--- src/rtl/display_scan_driver.sv ---
// Binary-to-BCD converter (sequential double-dabble) feeding a 4-digit
// time-multiplexed scan bus with optional leading-zero blanking.
module display_scan_driver #(
    parameter int REFRESH_DIV = 27000
) (
    input  logic        clk,
    input  logic        rst_n,
    input  logic [13:0] bin_in,
    input  logic        load,
    input  logic        blank_lz,
    output logic        busy,
    output logic        ovf,
    output logic [15:0] bcd_out,
    output logic [3:0]  digit_data,
    output logic [3:0]  anodes
);

    localparam int PW = (REFRESH_DIV > 1) ? $clog2(REFRESH_DIV) : 1;
    localparam logic [PW-1:0] PRESC_TC = PW'(REFRESH_DIV - 1);

    typedef enum logic [1:0] {IDLE, CONVERT, COMMIT} state_t;

    state_t      state, state_nx;
    logic [13:0] binreg;
    logic [15:0] scratch;
    logic [15:0] scratch_adj;
    logic [3:0]  shcnt;
    logic        ovf_pending;
    logic [13:0] clamped;
    logic [PW-1:0] presc;
    logic [1:0]  idx;
    logic        upper_zero;

    assign clamped = (bin_in > 14'd9999) ? 14'd9999 : bin_in;
    assign busy    = (state != IDLE);

    // NOTE: sequential state uses non-blocking (<=) so every flop samples pre-edge values.
    always_ff @(posedge clk or negedge rst_n) begin
        if (!rst_n) state <= IDLE;
        else        state <= state_nx;
    end

    // NOTE: default assignment first so no path through the block leaves a variable unassigned (no latch).
    always_comb begin
        state_nx = state;
        case (state)
            IDLE:    if (load) state_nx = CONVERT;
            CONVERT: if (shcnt == 4'd1) state_nx = COMMIT;
            COMMIT:  state_nx = IDLE;
            default: state_nx = IDLE;
        endcase
    end

    always_comb begin
        scratch_adj = scratch;
        for (int i = 0; i < 4; i++) begin
            if (scratch[i*4 +: 4] >= 4'd5)
                scratch_adj[i*4 +: 4] = scratch[i*4 +: 4] + 4'd3;
        end
    end

    always_ff @(posedge clk or negedge rst_n) begin
        if (!rst_n) begin
            binreg      <= '0;
            scratch     <= '0;
            shcnt       <= '0;
            ovf_pending <= 1'b0;
            bcd_out     <= '0;
            ovf         <= 1'b0;
        end else begin
            case (state)
                IDLE: if (load) begin
                    binreg      <= clamped;
                    scratch     <= '0;
                    shcnt       <= 4'd14;
                    ovf_pending <= (bin_in > 14'd9999);
                end
                CONVERT: begin
                    {scratch, binreg} <= {scratch_adj, binreg} << 1;
                    shcnt             <= shcnt - 4'd1;
                end
                COMMIT: begin
                    bcd_out <= scratch;
                    ovf     <= ovf_pending;
                end
                default: ;
            endcase
        end
    end

    // Free-running refresh prescaler; slot index advances on its terminal count.
    always_ff @(posedge clk or negedge rst_n) begin
        if (!rst_n) begin
            presc <= '0;
            idx   <= '0;
        end else if (presc == PRESC_TC) begin
            presc <= '0;
            idx   <= idx + 2'd1;
        end else begin
            presc <= presc + 1'b1;
        end
    end

    // A slot is blank when it and every more-significant digit are zero; units never blanks.
    always_comb begin
        upper_zero = 1'b0;
        case (idx)
            2'd1:    upper_zero = (bcd_out[15:4]  == 12'd0);
            2'd2:    upper_zero = (bcd_out[15:8]  == 8'd0);
            2'd3:    upper_zero = (bcd_out[15:12] == 4'd0);
            default: upper_zero = 1'b0;
        endcase
        if (blank_lz && upper_zero) begin
            anodes     = 4'b1111;
            digit_data = 4'hF;
        end else begin
            anodes     = ~(4'b0001 << idx);
            digit_data = bcd_out[{idx, 2'b00} +: 4];
        end
    end

endmodule

--- config.mk ---
export PLATFORM = ihp-sg13g2
export DESIGN_NAME = display_scan_driver
export DESIGN_NICKNAME = d
export VERILOG_FILES = /design/src/rtl/display_scan_driver.sv
export SDC_FILE = /design/constraint.sdc
export NUM_CORES = 1
export LEC_CHECK = 0
export ABC_AREA = 1
export BUFFER_PORTS_ARGS = -buffer_cell sg13g2_buf_2
export CAP_MARGIN = 20
export CORE_ASPECT_RATIO = 2
export CORE_MARGIN = 22
export CORE_UTILIZATION = 60
export DETAILED_ROUTE_END_ITERATION = 8
export GPL_TIMING_DRIVEN = 0
export MAX_ROUTING_LAYER = Metal4
export PLACE_DENSITY = 0.91
export SLEW_MARGIN = 20
export SYNTH_ARGS = -nofsm -noshare
export SYNTH_HDL_FRONTEND = slang
export SYNTH_SLANG_ARGS = --single-unit
--- constraint.sdc ---
create_clock -name clk -period 2.4 [get_ports clk]
set_input_delay 0.12 -clock clk [delete_from_list [all_inputs] [get_ports clk]]
set_output_delay 0.12 -clock clk [all_outputs]
set_load 0.01 [all_outputs]
# Word level (Yosys, flattened, before mapping)
# Cells that the tools add are included.
dict set report totals {
  elab_cells 61
  out_inout_bits 26
  in_bits 18
  ff_bits 71
}
dict set report op_classes {
  eq_ne 9
  addsub 7
  n_reduce_logical 10
  order_cmp 5
  shift 2
  n_bitwise 1
  muxes 18
}
# op count
set ops {}
lappend ops {{16-bit case mux with 2 select lines} 1}
lappend ops {{14-bit 2-to-1 mux} 2}
lappend ops {{14-bit case mux with 2 select lines} 1}
lappend ops {{4-bit 2-to-1 mux} 6}
lappend ops {{4-bit by 3-bit greater-or-equal comparator with 1-bit output, second input constant} 4}
lappend ops {{16-bit 2-to-1 mux} 1}
lappend ops {{16-bit by 5-bit indexed part select with 4-bit output} 1}
lappend ops {{15-bit by 1-bit adder with 15-bit output, second input constant} 1}
lappend ops {{15-bit equality test, second input constant} 1}
lappend ops {{15-bit 2-to-1 mux} 1}
lappend ops {{14-bit greater-than comparator, second input constant} 1}
lappend ops {{4-bit by 2-bit adder with 4-bit output, second input constant} 3}
lappend ops {{12-bit logical NOT} 1}
lappend ops {{8-bit logical NOT} 1}
lappend ops {{4-bit case mux with 2 select lines} 1}
lappend ops {{2-bit equality test, second input constant} 3}
lappend ops {{2-bit AND reduction} 3}
lappend ops {{2-bit by 1-bit equality test with 1-bit output, second input constant} 2}
lappend ops {{4-bit by 1-bit equality test with 1-bit output, second input constant} 1}
lappend ops {{4-bit logical NOT} 1}
lappend ops {{2-bit 2-to-1 mux} 2}
lappend ops {{2-bit != test, second input constant} 2}
lappend ops {{4-bit NOT} 1}
lappend ops {{2-bit case mux with 2 select lines} 1}
lappend ops {{other kinds (9)} 10}

# Depth between registers and ports, before layout
# Gate-level depths: netlist (run 1).
dict set report depth {
  word_depth 4
  depth_mapped 8
  mapped_depth_nobuf 8
}

# Worst setup path before layout (run 1)
# No wires, ideal clock.
dict set report synth_timing {
  kind {flip-flop to flip-flop}
  start {register presc[0]}
  end {register presc[14]}
  slack_ns 1.246
  period_less_slack_ns 1.154
  path_buffers 0
  path_stages_with_launch 8
  t_arrival_ns 1.035
  required_time_ns 2.281
  path_cell_list {dfrbpq_1 nand2_2 nor3_2 nand4_1 nor4_2 nand3_1 nand2b_1 nor2b_2}
}
dict set report synth_via {
  elab_chain_cells 2
}
# element line_no
set synth_rtl {}
lappend synth_rtl {{start, declared} 30} ;# logic [PW-1:0] presc;
lappend synth_rtl {{start signal, assigned} 100} ;# presc <= presc + 1'b1;
lappend synth_rtl {{15-bit by 1-bit adder with 15-bit output or 15-bit equality test (tied branches)} {100, 96}}
lappend synth_rtl {{15-bit 2-to-1 mux *} 96} ;# end else if (presc == PRESC_TC) begin
# Mark *: on every way between the ends. The rest lies on a longest branch, timed or not.
# A chain may end at the register's enable or synchronous reset.

# Final worst setup path (run 1)
dict set report layout_timing {
  start {register bcd_out[13]}
  end {output digit_data[0]}
}
dict set report layout_via {
  elab_chain_cells 4
}
# element line_no
set layout_rtl {}
lappend layout_rtl {{start, declared} 13} ;# output logic [15:0] bcd_out,
lappend layout_rtl {{start signal, assigned} 83} ;# bcd_out <= scratch;
lappend layout_rtl {{12-bit logical NOT, or another cell as far along} 108} ;# 2'd1: upper_zero = (bcd_out[15:4] == 12'd0);
lappend layout_rtl {{1-bit case mux with 3 select lines *} 107} ;# case (idx)
lappend layout_rtl {{1-bit logical AND *} 113} ;# if (blank_lz && upper_zero) begin
lappend layout_rtl {{4-bit 2-to-1 mux *} 113}
lappend layout_rtl {{end, declared} 14} ;# output logic [3:0] digit_data,
# Marks and branches as above.

==> parameters.txt, run 1 <==
Parameter                              Value

Power and ir drop
  Total power consumption of the routed design    4610 uW
  Net switching component of the power    1130 uW
  Cell area power density    614 nW/um^2
  Seq pwr share    49.6%
  Worst vdd ir    5.19 mV
  Proportion of total power due to net switching    24.4%
  Static leakage power    0.214 uW
  Part of the total power dissipated in combinational logic    19.8%
  Internal Dissipation    3490 uW
  Part of the power in the clock network    30.6%

Setup path
  CP Depth    5
  Sequence of cells on the critical path    nand2b_1 -> nor4_1 -> nand3_1 -> nand3_1 -> buf_2
  CP top delay family    simple AND/OR/NAND/NOR gates
  Kind of end point of the critical path    output pin
  Most numerous cell on the critical path    nand3_1
  Crit start category    flop
  Path depth of the worst reg2reg path    8
  Data arrival time of the worst path    1.28 ns
  Longest individual stage delay on the worst path    0.28 ns
  Maximum fanout encountered on the critical timing path    6
  Required arrival time at the worst endpoint    2.28 ns
  Slowest library cell on the worst path    nand3_1
  Setup Crit Path Kind    flop to output pin
  CP bufs+invs    1

Global route
  Initial antenna violation count    0
  Sum of overflow across all layers after global routing    0
  First-pass GRT wire length    19.8 mm
  Pin count of the biggest net entering global routing    17
  Via count of the first global-routing pass    2956
  Global router's overall resource usage    11.8%

Route
  Detailed router's first-iteration violation count    232
  DRT Pass-1 Iters    4
  Vias after detailed routing    3165
  Post-detailed-route wirelength per cell    26.1 um
  # DRC    0
  Antenna violation net count after detailed routing    0
  Average vias per placed instance    6.64
  Total Routed Length    12.5 mm

Clocking
  CTS max path bufs    2
  Sink Count    71
  Post-CTS clock slew at the launch and capture registers of the worst setup and hold paths    0.03 ns
  Cell chosen for the clock root    buf_8
  TritonCTS clock tree    built
  Source-to-sink clock delay at the later pin of the worst-skew pair    0.30 ns
  Count of cells resized by post-cts repair    0
  H-tree lvl count    4
  Num CTS Buffers    17

Floorplan
  Die extent in x    115 um
  CORE AREA    9940 sq um
  Placement row count    37
  Initial cell density of the core    61.5%
  Number of tap cells inserted    0
  Die area    21500 sq um
  Top Ports    44
  Die span in y    187 um

STA
  Number of pins with negative max-slew slack in the final report    0
  Crit path time final    1.40 ns
  Worst-case clock skew    0.0146 ns
  Final clock period utilization by the worst path    58.2%
  Worst max-slew margin expressed relative to the limit    89.1%
  Setup repair after global routing missed its margin    false
  Least setup slack across all paths after layout    1.00 ns
  Number of setup violations in the final report    0
  Setup Total Neg Slack    0 ns
  Number of hold violations in the final report    0
  Pins over their fanout limit    1
  Maximum achievable frequency    716 MHz
  Worst slew pin tran    0.274 ns

Placement
  Number of buffer cells added on primary ports    43
  Cell Count Post-Placement    449
  HPWL reported at the end of detailed placement    9.35 mm
  Setup slack after placement    1.05 ns
  Final GP Congestion    0.669

Finish
  Final antenna diode count    0
  Area of all sequential standard cells    3480 sq um
  Final-stage net count    488
  Number of fill cells in the layout    393
  Fraction of layout cells with a size suffix above 1    13.8%
  Relative area change from synthesis to final layout    22.9%
  Final cell count without fillers    477
  Total area of multi-input combinational cells    2290 sq um

Synth
  Top cell types by occurrence after synthesis    dfrbpq_1, nand2_1, o21ai_1
  Cell with the most instances after synthesis    dfrbpq_1
  Number of different library cells in the post-synthesis netlist    25
  Average cell area after synthesis    16.0 sq um
  Number of standard cells after synthesis    381
  Count of synthesis-stage warnings from yosys    1
  Main area contributors after synthesis    dfrbpq_1, o21ai_1, nand2_1, inv_1, nor2_1
  Yosys top cell area share    56.9%
  Combined area of all synthesized cells    6110 sq um
  Nets in the synthesized netlist    399
  Share of the yosys chip area belonging to registers    56.9%
  Post-synthesis cell type with the largest combined area    dfrbpq_1
  Commonest register cell after synthesis    dfrbpq_1
  Flip-flop and latch count after synthesis    71

Min path
  Class of the most critical hold timing path    input port to flop
  Worst Hold Depth    3

Run status
  Violated checks    max-fanout violations
  Outcome    finished with violations

Flow run
  Maximum Capacitance Violations    0
[logic make-up after synthesis]
family | Yosys count | share of synthesized area [%]
AO/OA/AOI/OAI | 87 | 13.6
XOR/XNOR | 13 | 3.09
buffers and inverters | 59 | 5.64
flip-flops | 71 | 56.9
multiplexers | 2 | 0.594
AND/OR/NAND/NOR | 149 | 20.2
[stage by stage]
step	cell area, sq um	util (%)	hold WS (ns)
after global placement	6500	65.4	0.270
after global routing	7520	75.6	0.0197
after CTS	7520	75.6	0.00402
after floorplan	6110	-	0.217
after detailed placement	6680	67.3	0.276
final	7520	75.6	0.0143
[flip-flops by register name, summed over array words and instances, names as in the netlist]
register / count
bcd_out: 16
binreg: 14
idx: 2
ovf: 1
ovf_pending: 1
presc: 15
scratch: 16
shcnt: 4
state: 2
[worst paths after layout]
path,startpoint,end,slack (ns)
worst max register to register,state[0],binreg[10],1.03
worst min-delay path,bin_in[6],binreg[6],0.01
min in group asynchronous,rst_n,scratch[9],0.30
worst max-delay path,bcd_out[13],digit_data[0],1.00
max in group asynchronous,rst_n,binreg[3],1.68
worst min register to register,presc[0],presc[0],0.28
[layout make-up]
| type | instances | area share (%) |
|---|---|---|
| Buffer | 12 | 1.16 |
| Clock buffer | 17 | 9.97 |
| Clock inverter | 9 | 0.652 |
| Inverter | 47 | 3.43 |
| Multi-Input combinational cell | 251 | 30.5 |
| Sequential cell | 71 | 46.3 |
| Timing Repair Buffer | 70 | 8.04 |
[per-layer routing]
layer   vias to the layer above  wire length, um  GRT usage, %
Metal5                        -                0             -
Metal4                        0             1010         0.114
Metal3                      171             4670          10.4
Metal2                     1465             6790          25.3
Metal1                     1529                -             -
[worst min-delay path: cells and delay by family]
family	cells	cell delay (ns)
buf+inv	1	0.06
simple gates	2	0.08
[cells in the final DEF, fill, tap and decap left out]
cell	count
nor2b_2	1
a21oi_1	17
mux2_1	2
buf_2	43
xnor2_1	11
nor2b_1	2
inv_2	1
nor3_1	15
xor2_1	2
nand4_1	4
buf_1	37
nand2_1	58
inv_1	55
nor4_1	4
nand3_1	19
buf_16	16
nor3_2	1
o21ai_1	50
dlygate4sd3_1	2
a22oi_1	18
nor4_2	1
buf_8	1
nand2b_1	10
dfrbpq_1	71
nor2_2	1
nand2_2	1
a21o_1	2
nor2_1	31
nand3b_1	1
[repair_timing]
action	CTS	global route
setup buffers	0	0
endpoints found under the hold margin	2	0
hold buffers	2	0
[power by group through the flow]
stage	Clock [uW]	Combinational (uW)	Sequential [uW]
after global routing	1470	1020	2310
final	1410	914	2290
after global placement	0	808	2280
after CTS	1420	911	2280
after floorplan	0	574	2260
after detailed placement	0	884	2290
No activity file was read; power rests on OpenSTA's default activity.
==> run 2: changes to the inputs <==
Settings changed: ABC_AREA 1 to 0, CORE_UTILIZATION 60 to 57, PLACE_DENSITY 0.91 to 0.87.
Clock period 2.4 ns to 1.4 ns, I/O delays scaled along.
==> run 2 against run 1 <==
  * Count of clock-buffer cells in the layout did not move
  * The run still ends with max-fanout violations unresolved
  * Register-to-register slack got worse by 0.90 ns
  * Critical endpoint is now digit_data[2]
  * Die area rose by 4.6%
==> parameters.txt, run 2 <==
Parameter                              Value

Route
  Average vias per placed instance    6.60 (-0.50%)
  Detailed router's first-iteration violation count    266 (+15%)
  Metal3 routed WL    4.44 mm (-4.9%)
  DR WL Metal4    1.02 mm (+1.3%)
  DRT Pass-1 Iters    4 (unchanged)
  Total Routed Length    12.4 mm (-0.71%)
  # DRC    0 (unchanged)
  Post-detailed-route wirelength per cell    28.1 um (+7.6%)
  Antenna violation net count after detailed routing    0 (unchanged)
  Vias after detailed routing    2905 (-8.2%)
  Metal2 wire length    6.92 mm (+1.9%)

STA
  Hold Slack    0.0400 ns (+0.0257 ns)
  Least setup slack across all paths after layout    0.111 ns (-0.891 ns)
  Pins over their fanout limit    1 (unchanged)
  Crit path time final    1.29 ns
  Number of pins with negative max-slew slack in the final report    0 (unchanged)
  Number of hold violations in the final report    0 (unchanged)
  Number of setup violations in the final report    0 (unchanged)
  Final clock period utilization by the worst path    92.0%
  Maximum achievable frequency    776 MHz
  Setup Total Neg Slack    0 ns (unchanged)
  Worst slew pin tran    0.423 ns (+0.150 ns)
  Setup repair after global routing missed its margin    false
  Worst-case clock skew    0.00830 ns (-0.00630 ns)
  Worst max-slew margin expressed relative to the limit    83.1% (-6.0 points)

Floorplan
  CORE AREA    10500 sq um (+6.2%)
  Initial cell density of the core    58.7% (-2.8 points)
  Die span in y    191 um (+2.5%)
  Number of tap cells inserted    0 (unchanged)
  Die extent in x    118 um (+2.0%)
  Die area    22500 sq um (+4.6%)
  Placement row count    38 (+2.7%)
  Top Ports    44 (unchanged)

Synth
  Number of different library cells in the post-synthesis netlist    26 (+4.0%)
  Average cell area after synthesis    18.3 sq um (+14%)
  Commonest register cell after synthesis    dfrbpq_1
  Main area contributors after synthesis    dfrbpq_1, mux2_1, o21ai_1, nor2_1, nand2_1
  Combined area of all synthesized cells    6190 sq um (+1.3%)
  Post-synthesis cell type with the largest combined area    dfrbpq_1
  Number of standard cells after synthesis    339 (-11%)
  Nets in the synthesized netlist    357 (-11%)
  Share of the yosys chip area belonging to registers    56.2% (-0.74 points)
  Flip-flop and latch count after synthesis    71 (unchanged)
  Count of synthesis-stage warnings from yosys    1 (unchanged)
  Top cell types by occurrence after synthesis    dfrbpq_1, nor2_1, o21ai_1
  Yosys top cell area share    56.2% (-0.74 points)
  Cell with the most instances after synthesis    dfrbpq_1

Clocking
  Cell chosen for the clock root    buf_8
  Sink Count    71 (unchanged)
  CTS max path bufs    2 (unchanged)
  Num CTS Buffers    17 (unchanged)
  Post-CTS clock slew at the launch and capture registers of the worst setup and hold paths    0.03 ns (about the same)
  H-tree lvl count    4 (unchanged)
  TritonCTS clock tree    built
  Source-to-sink clock delay at the later pin of the worst-skew pair    0.29 ns (about the same)

Placement
  Number of buffer cells added on primary ports    43 (unchanged)
  Cell Count Post-Placement    403 (-10%)
  Final GP Congestion    0.650 (-2.9%)
  HPWL reported at the end of detailed placement    9.10 mm (-2.6%)
  Setup slack after placement    0.0514 ns (-1.00 ns)

Power and ir drop
  Static leakage power    0.236 uW (+10%)
  Seq pwr share    51.3% (+1.7 points)
  Proportion of total power due to net switching    23.2% (-1.2 points)
  Internal Dissipation    5930 uW (+70%)
  Net switching component of the power    1790 uW (+59%)
  Cell area power density    998 nW/um^2 (+63%)
  Worst vdd ir    8.30 mV (+60%)
  Part of the total power dissipated in combinational logic    17.4% (-2.4 points)
  Part of the power in the clock network    31.3% (+0.7 points)

Global route
  Via count of the first global-routing pass    2800 (-5.3%)
  First-pass GRT wire length    19.5 mm (-1.6%)
  Initial antenna violation count    0 (unchanged)
  Pin count of the biggest net entering global routing    17 (unchanged)
  Global router's overall resource usage    11.3% (-0.48 points)
  Sum of overflow across all layers after global routing    0 (unchanged)

Finish
  Leading cell types in the layout, fill and taps excluded    dfrbpq_1, buf_2, inv_1
  Final-stage net count    451 (-7.6%)
  Most frequent standard cell in the layout excluding fill and tap cells    dfrbpq_1
  Relative area change from synthesis to final layout    24.9%
  Layout Utilization    73.3% (-2.3 points)
  Final cell count without fillers    440 (-7.8%)
  Final antenna diode count    0 (unchanged)
  Number of fill cells in the layout    445 (+13%)
  Top flop regs    bcd_out x16, scratch x16, presc x15
  Fraction of layout cells with a size suffix above 1    15.0% (+1.2 points)

Setup path
  Register-to-Register Setup Slack    0.13 ns (-0.90 ns)
  Crit start category    flop
  Sequence of cells on the critical path    buf_1 -> buf_2 -> mux4_1 -> or2_1 -> buf_2
  Data arrival time of the worst path    1.22 ns (-0.06 ns)
  Maximum fanout encountered on the critical timing path    8 (+2)
  Most numerous cell on the critical path    buf_2
  Longest individual stage delay on the worst path    0.26 ns (-0.02 ns)
  Kind of end point of the critical path    output pin
  Required arrival time at the worst endpoint    1.33 ns (-0.95 ns)
  Slowest library cell on the worst path    mux4_1
  Setup Crit Path Kind    flop to output pin

Min path
  Class of the most critical hold timing path    input port to flop

Flow run
  Maximum Capacitance Violations    0 (unchanged)

Run status
  Violated checks    max-fanout violations
  Outcome    finished with violations
-- run 2: power by group through the flow --
stage / Clock [uW] / Combinational [uW] / Sequential, uW
floorplan: 0 / 836 / 3860
CTS: 2440 / 1350 / 3950
global placement: 0 / 1200 / 3940
detailed placement: 0 / 1310 / 3960
global route: 2510 / 1510 / 4010
finish: 2420 / 1340 / 3960
-- run 2: metrics by stage --
step | cell area (sq um) | total power (uW)
global route | 7730 | 8040
global placement | 6580 | 5140
CTS | 7710 | 7730
floorplan | 6190 | 4700
finish | 7730 | 7720
detailed placement | 6740 | 5280
-- run 2: layer usage --
layer | share of wire (%) | GRT usage [%]
Metal3 | 36 | 9.81
Metal5 | 0 | -
Metal2 | 56 | 24.4
Metal4 | 8.3 | 0.171
-- run 2: worst paths after layout --
kind	startpoint	end	cells after the start
worst min register to register	binreg[12]	binreg[12]	2
worst max register to register	state[0]	bcd_out[13]	6
max in group asynchronous	rst_n	presc[5]	4
worst min-delay path	bin_in[0]	binreg[0]	4
worst max-delay path	idx[1]	digit_data[2]	5
min in group asynchronous	rst_n	scratch[8]	2
-- run 2: kinds of logic after synthesis --
group | Yosys count | synth area share [%]
xor gates and xnor gates | 20 | 4.69
and+or+nand+nor | 125 | 17.4
DFF | 71 | 56.2
buffers and inverters | 36 | 3.52
AOI/OAI and AO/OA | 65 | 10.5
muxes | 22 | 7.74
-- run 2: timing repair --
action	4_1_cts	5_1_grt
hold buffers	11	0
setup endpoints to repair	6	12
gates resized for setup	1	3
setup buffers	0	0
endpoints found under the hold margin	11	0
-- run 2: cell type report --
type	count	area (sq um)	area share, %
Sequential cell	71	3480	45.0
Multi-Input combinational cell	232	2510	32.5
Clock buffer	17	749	9.69
Timing Repair Buffer	75	726	9.39
Inverter	25	136	1.76
Buffer	11	81.6	1.06
Clock inverter	9	49.0	0.634
-- run 2: worst max-delay path: cells and delay by family (launching register included) --
kind | cells | cell delay (ns)
flops | 1 | 0.16
mux | 1 | 0.26
simple gates | 1 | 0.10
buf+inv | 3 | 0.40
==> run 3: changes to the inputs <==
Settings changed: CORE_UTILIZATION 57 to 39, PLACE_DENSITY 0.87 to 0.64, REMOVE_ABC_BUFFERS from default to 1.
Clock period 1.4 ns to 1.2 ns, I/O delays scaled along.
==> run 3 against run 2 <==
  * The run still ends with max-fanout violations unresolved
  * Highest routed layer unchanged
  * Clock skew decreased by 0.0050 ns
  * Count of clock-buffer cells in the layout unchanged
  * Critical path depth unchanged
  * Cell count unchanged
==> parameters.txt, run 3 (synthesized netlist as in run 2, its figures left out) <==
Parameter                              Value

Global route
  Via count of the first global-routing pass    2866 (+2.4%)
  Initial antenna violation count    0 (unchanged)
  Global router's overall resource usage    8.37% (-2.9 points)
  Pin count of the biggest net entering global routing    17 (unchanged)
  First-pass GRT wire length    19.4 mm (-0.30%)
  Sum of overflow across all layers after global routing    0 (unchanged)

Setup path
  Required arrival time at the worst endpoint    1.14 ns (-0.19 ns)
  Path depth of the worst reg2reg path    6 (unchanged)
  Maximum fanout encountered on the critical timing path    6 (-2)
  Crit start category    flop
  Critical register-to-register path startpoint    state[1]
  End of the worst register-to-register path    scratch[7]
  Kind of end point of the critical path    output pin
  Register-to-Register Setup Slack    0.09 ns (-0.04 ns)
  Setup Crit Path Kind    flop to output pin
  Data arrival time of the worst path    1.12 ns (-0.10 ns)

Run status
  Violated checks    max-fanout violations
  Outcome    finished with violations

Floorplan
  Top Ports    44 (unchanged)
  Die extent in x    133 um (+13%)
  Placement row count    46 (+21%)
  Initial cell density of the core    40.1% (-19 points)
  Number of tap cells inserted    0 (unchanged)
  Die area    29600 sq um (+31%)
  CORE AREA    15400 sq um (+46%)
  Die span in y    222 um (+16%)

STA
  Number of setup violations in the final report    0 (unchanged)
  Setup Total Neg Slack    0 ns (unchanged)
  Crit path time final    1.18 ns
  Final clock period utilization by the worst path    98.0%
  Number of pins with negative max-slew slack in the final report    0 (unchanged)
  Least setup slack across all paths after layout    0.0242 ns (-0.0872 ns)
  Worst slew pin tran    0.279 ns (-0.144 ns)
  Setup repair after global routing missed its margin    true
  Number of hold violations in the final report    0 (unchanged)
  Worst max-slew margin expressed relative to the limit    88.9% (+5.7 points)
  Pins over their fanout limit    1 (unchanged)
  Worst-case clock skew    0.00330 ns (-0.00500 ns)
  Maximum achievable frequency    851 MHz

Clocking
  Sink Count    71 (unchanged)
  Num CTS Buffers    17 (unchanged)
  CTS max path bufs    2 (unchanged)
  Source-to-sink clock delay at the later pin of the worst-skew pair    0.29 ns (about the same)
  Cell chosen for the clock root    buf_8
  H-tree lvl count    4 (unchanged)
  TritonCTS clock tree    built
  Post-CTS clock slew at the launch and capture registers of the worst setup and hold paths    0.03 ns (about the same)

Placement
  Final GP Congestion    0.710 (+9.2%)
  Setup slack after placement    -0.0764 ns (-0.128 ns)
  HPWL reported at the end of detailed placement    9.05 mm (-0.48%)
  Number of buffer cells added on primary ports    43 (unchanged)

Finish
  Most frequent standard cell in the layout excluding fill and tap cells    dfrbpq_1
  Leading cell types in the layout, fill and taps excluded    dfrbpq_1, buf_2, inv_1
  Relative area change from synthesis to final layout    25.8%
  Top flop regs    bcd_out x16, scratch x16, presc x15
  Final-stage net count    451 (unchanged)
  Final antenna diode count    0 (unchanged)
  Fraction of layout cells with a size suffix above 1    17.7% (+2.7 points)

Route
  DRT Pass-1 Iters    4 (unchanged)
  # DRC    0 (unchanged)
  Post-detailed-route wirelength per cell    27.4 um (-2.6%)
  Antenna violation net count after detailed routing    0 (unchanged)
  Vias after detailed routing    2829 (-2.6%)
  Average vias per placed instance    6.43 (-2.6%)
  Detailed router's first-iteration violation count    170 (-36%)
  Total Routed Length    12.1 mm (-2.6%)

Power and ir drop
  Static leakage power    0.533 uW (+130%)
  Worst vdd ir    8.63 mV (+4.0%)
  Cell area power density    1160 nW/um^2 (+16%)

Min path
  Min-delay src    bin_in[13]
  Class of the most critical hold timing path    input port to flop
  Endpoint of the worst hold path    ovf_pending
  Worst Hold Depth    3 (-1)

Flow run
  Maximum Capacitance Violations    0 (unchanged)
-- run 3: layout make-up --
cell class	instances	area, sq um
Multi-Input combinational cell	232	2550
Fill cell	861	7650
Clock inverter	9	49.0
Sequential cell	71	3490
Clock buffer	17	749
Timing Repair Buffer	86	824
Inverter	25	136
-- run 3: metrics by stage --
stage | std cells | power (uW) | hold slack [ns] | area, sq um | utilization (%)
3_5_place_dp | 400 | 6140 | 0.246 | 6710 | 43.5
4_1_cts | 440 | 9070 | 0.0152 | 7780 | 50.4
5_1_grt | 440 | 9440 | 0.0322 | 7790 | 50.5
3_3_place_gp | 371 | 6000 | 0.241 | 6500 | 42.1
6_report | 440 | 9040 | 0.0259 | 7790 | 50.5
2_1_floorplan | 328 | 5450 | 0.157 | 6110 | -
-- run 3: critical path, stage by stage, from the launching register on --
cell,delay [ns]
dfrbpq_1,0.22
nor4_2,0.15
nand3_1,0.12
a21oi_2,0.14
or2_1,0.10
buf_2,0.09
-- run 3: timing repair --
action | CTS | global route
hold buffers | 10 | 0
pin swaps | 5 | 3
gates cloned | 0 | 0
setup endpoints to repair | 30 | 32
setup buffers | 4 | 1
gates resized for setup | 15 | 3
hold endpoints to repair | 10 | 0
-- run 3: where the power goes --
group	internal (uW)	switching (uW)	total [uW]
clock	2010	823	2840
sequential	4170	435	4610
combinational	768	829	1600
total	6950	2090	9040
-- run 3: worst max path at each step --
stage	endpoint	from	slack (ns)	cells past startpoint
CTS	digit_data[2]	bcd_out[7]	0.004	5
finish	digit_data[2]	bcd_out[7]	0.02	5
global placement	scratch[5]	state[1]	-0.15	4
global route	digit_data[0]	bcd_out[11]	-0.10	5
detailed placement	idx[0]	presc[4]	-0.08	3
floorplan	idx[0]	presc[4]	0.19	3
-- run 3: routing by layer --
metal   GRT usage (%)  wire, um
Metal5              -         0
Metal4              0       319
Metal2           16.8      6690
Metal3           8.33      5050
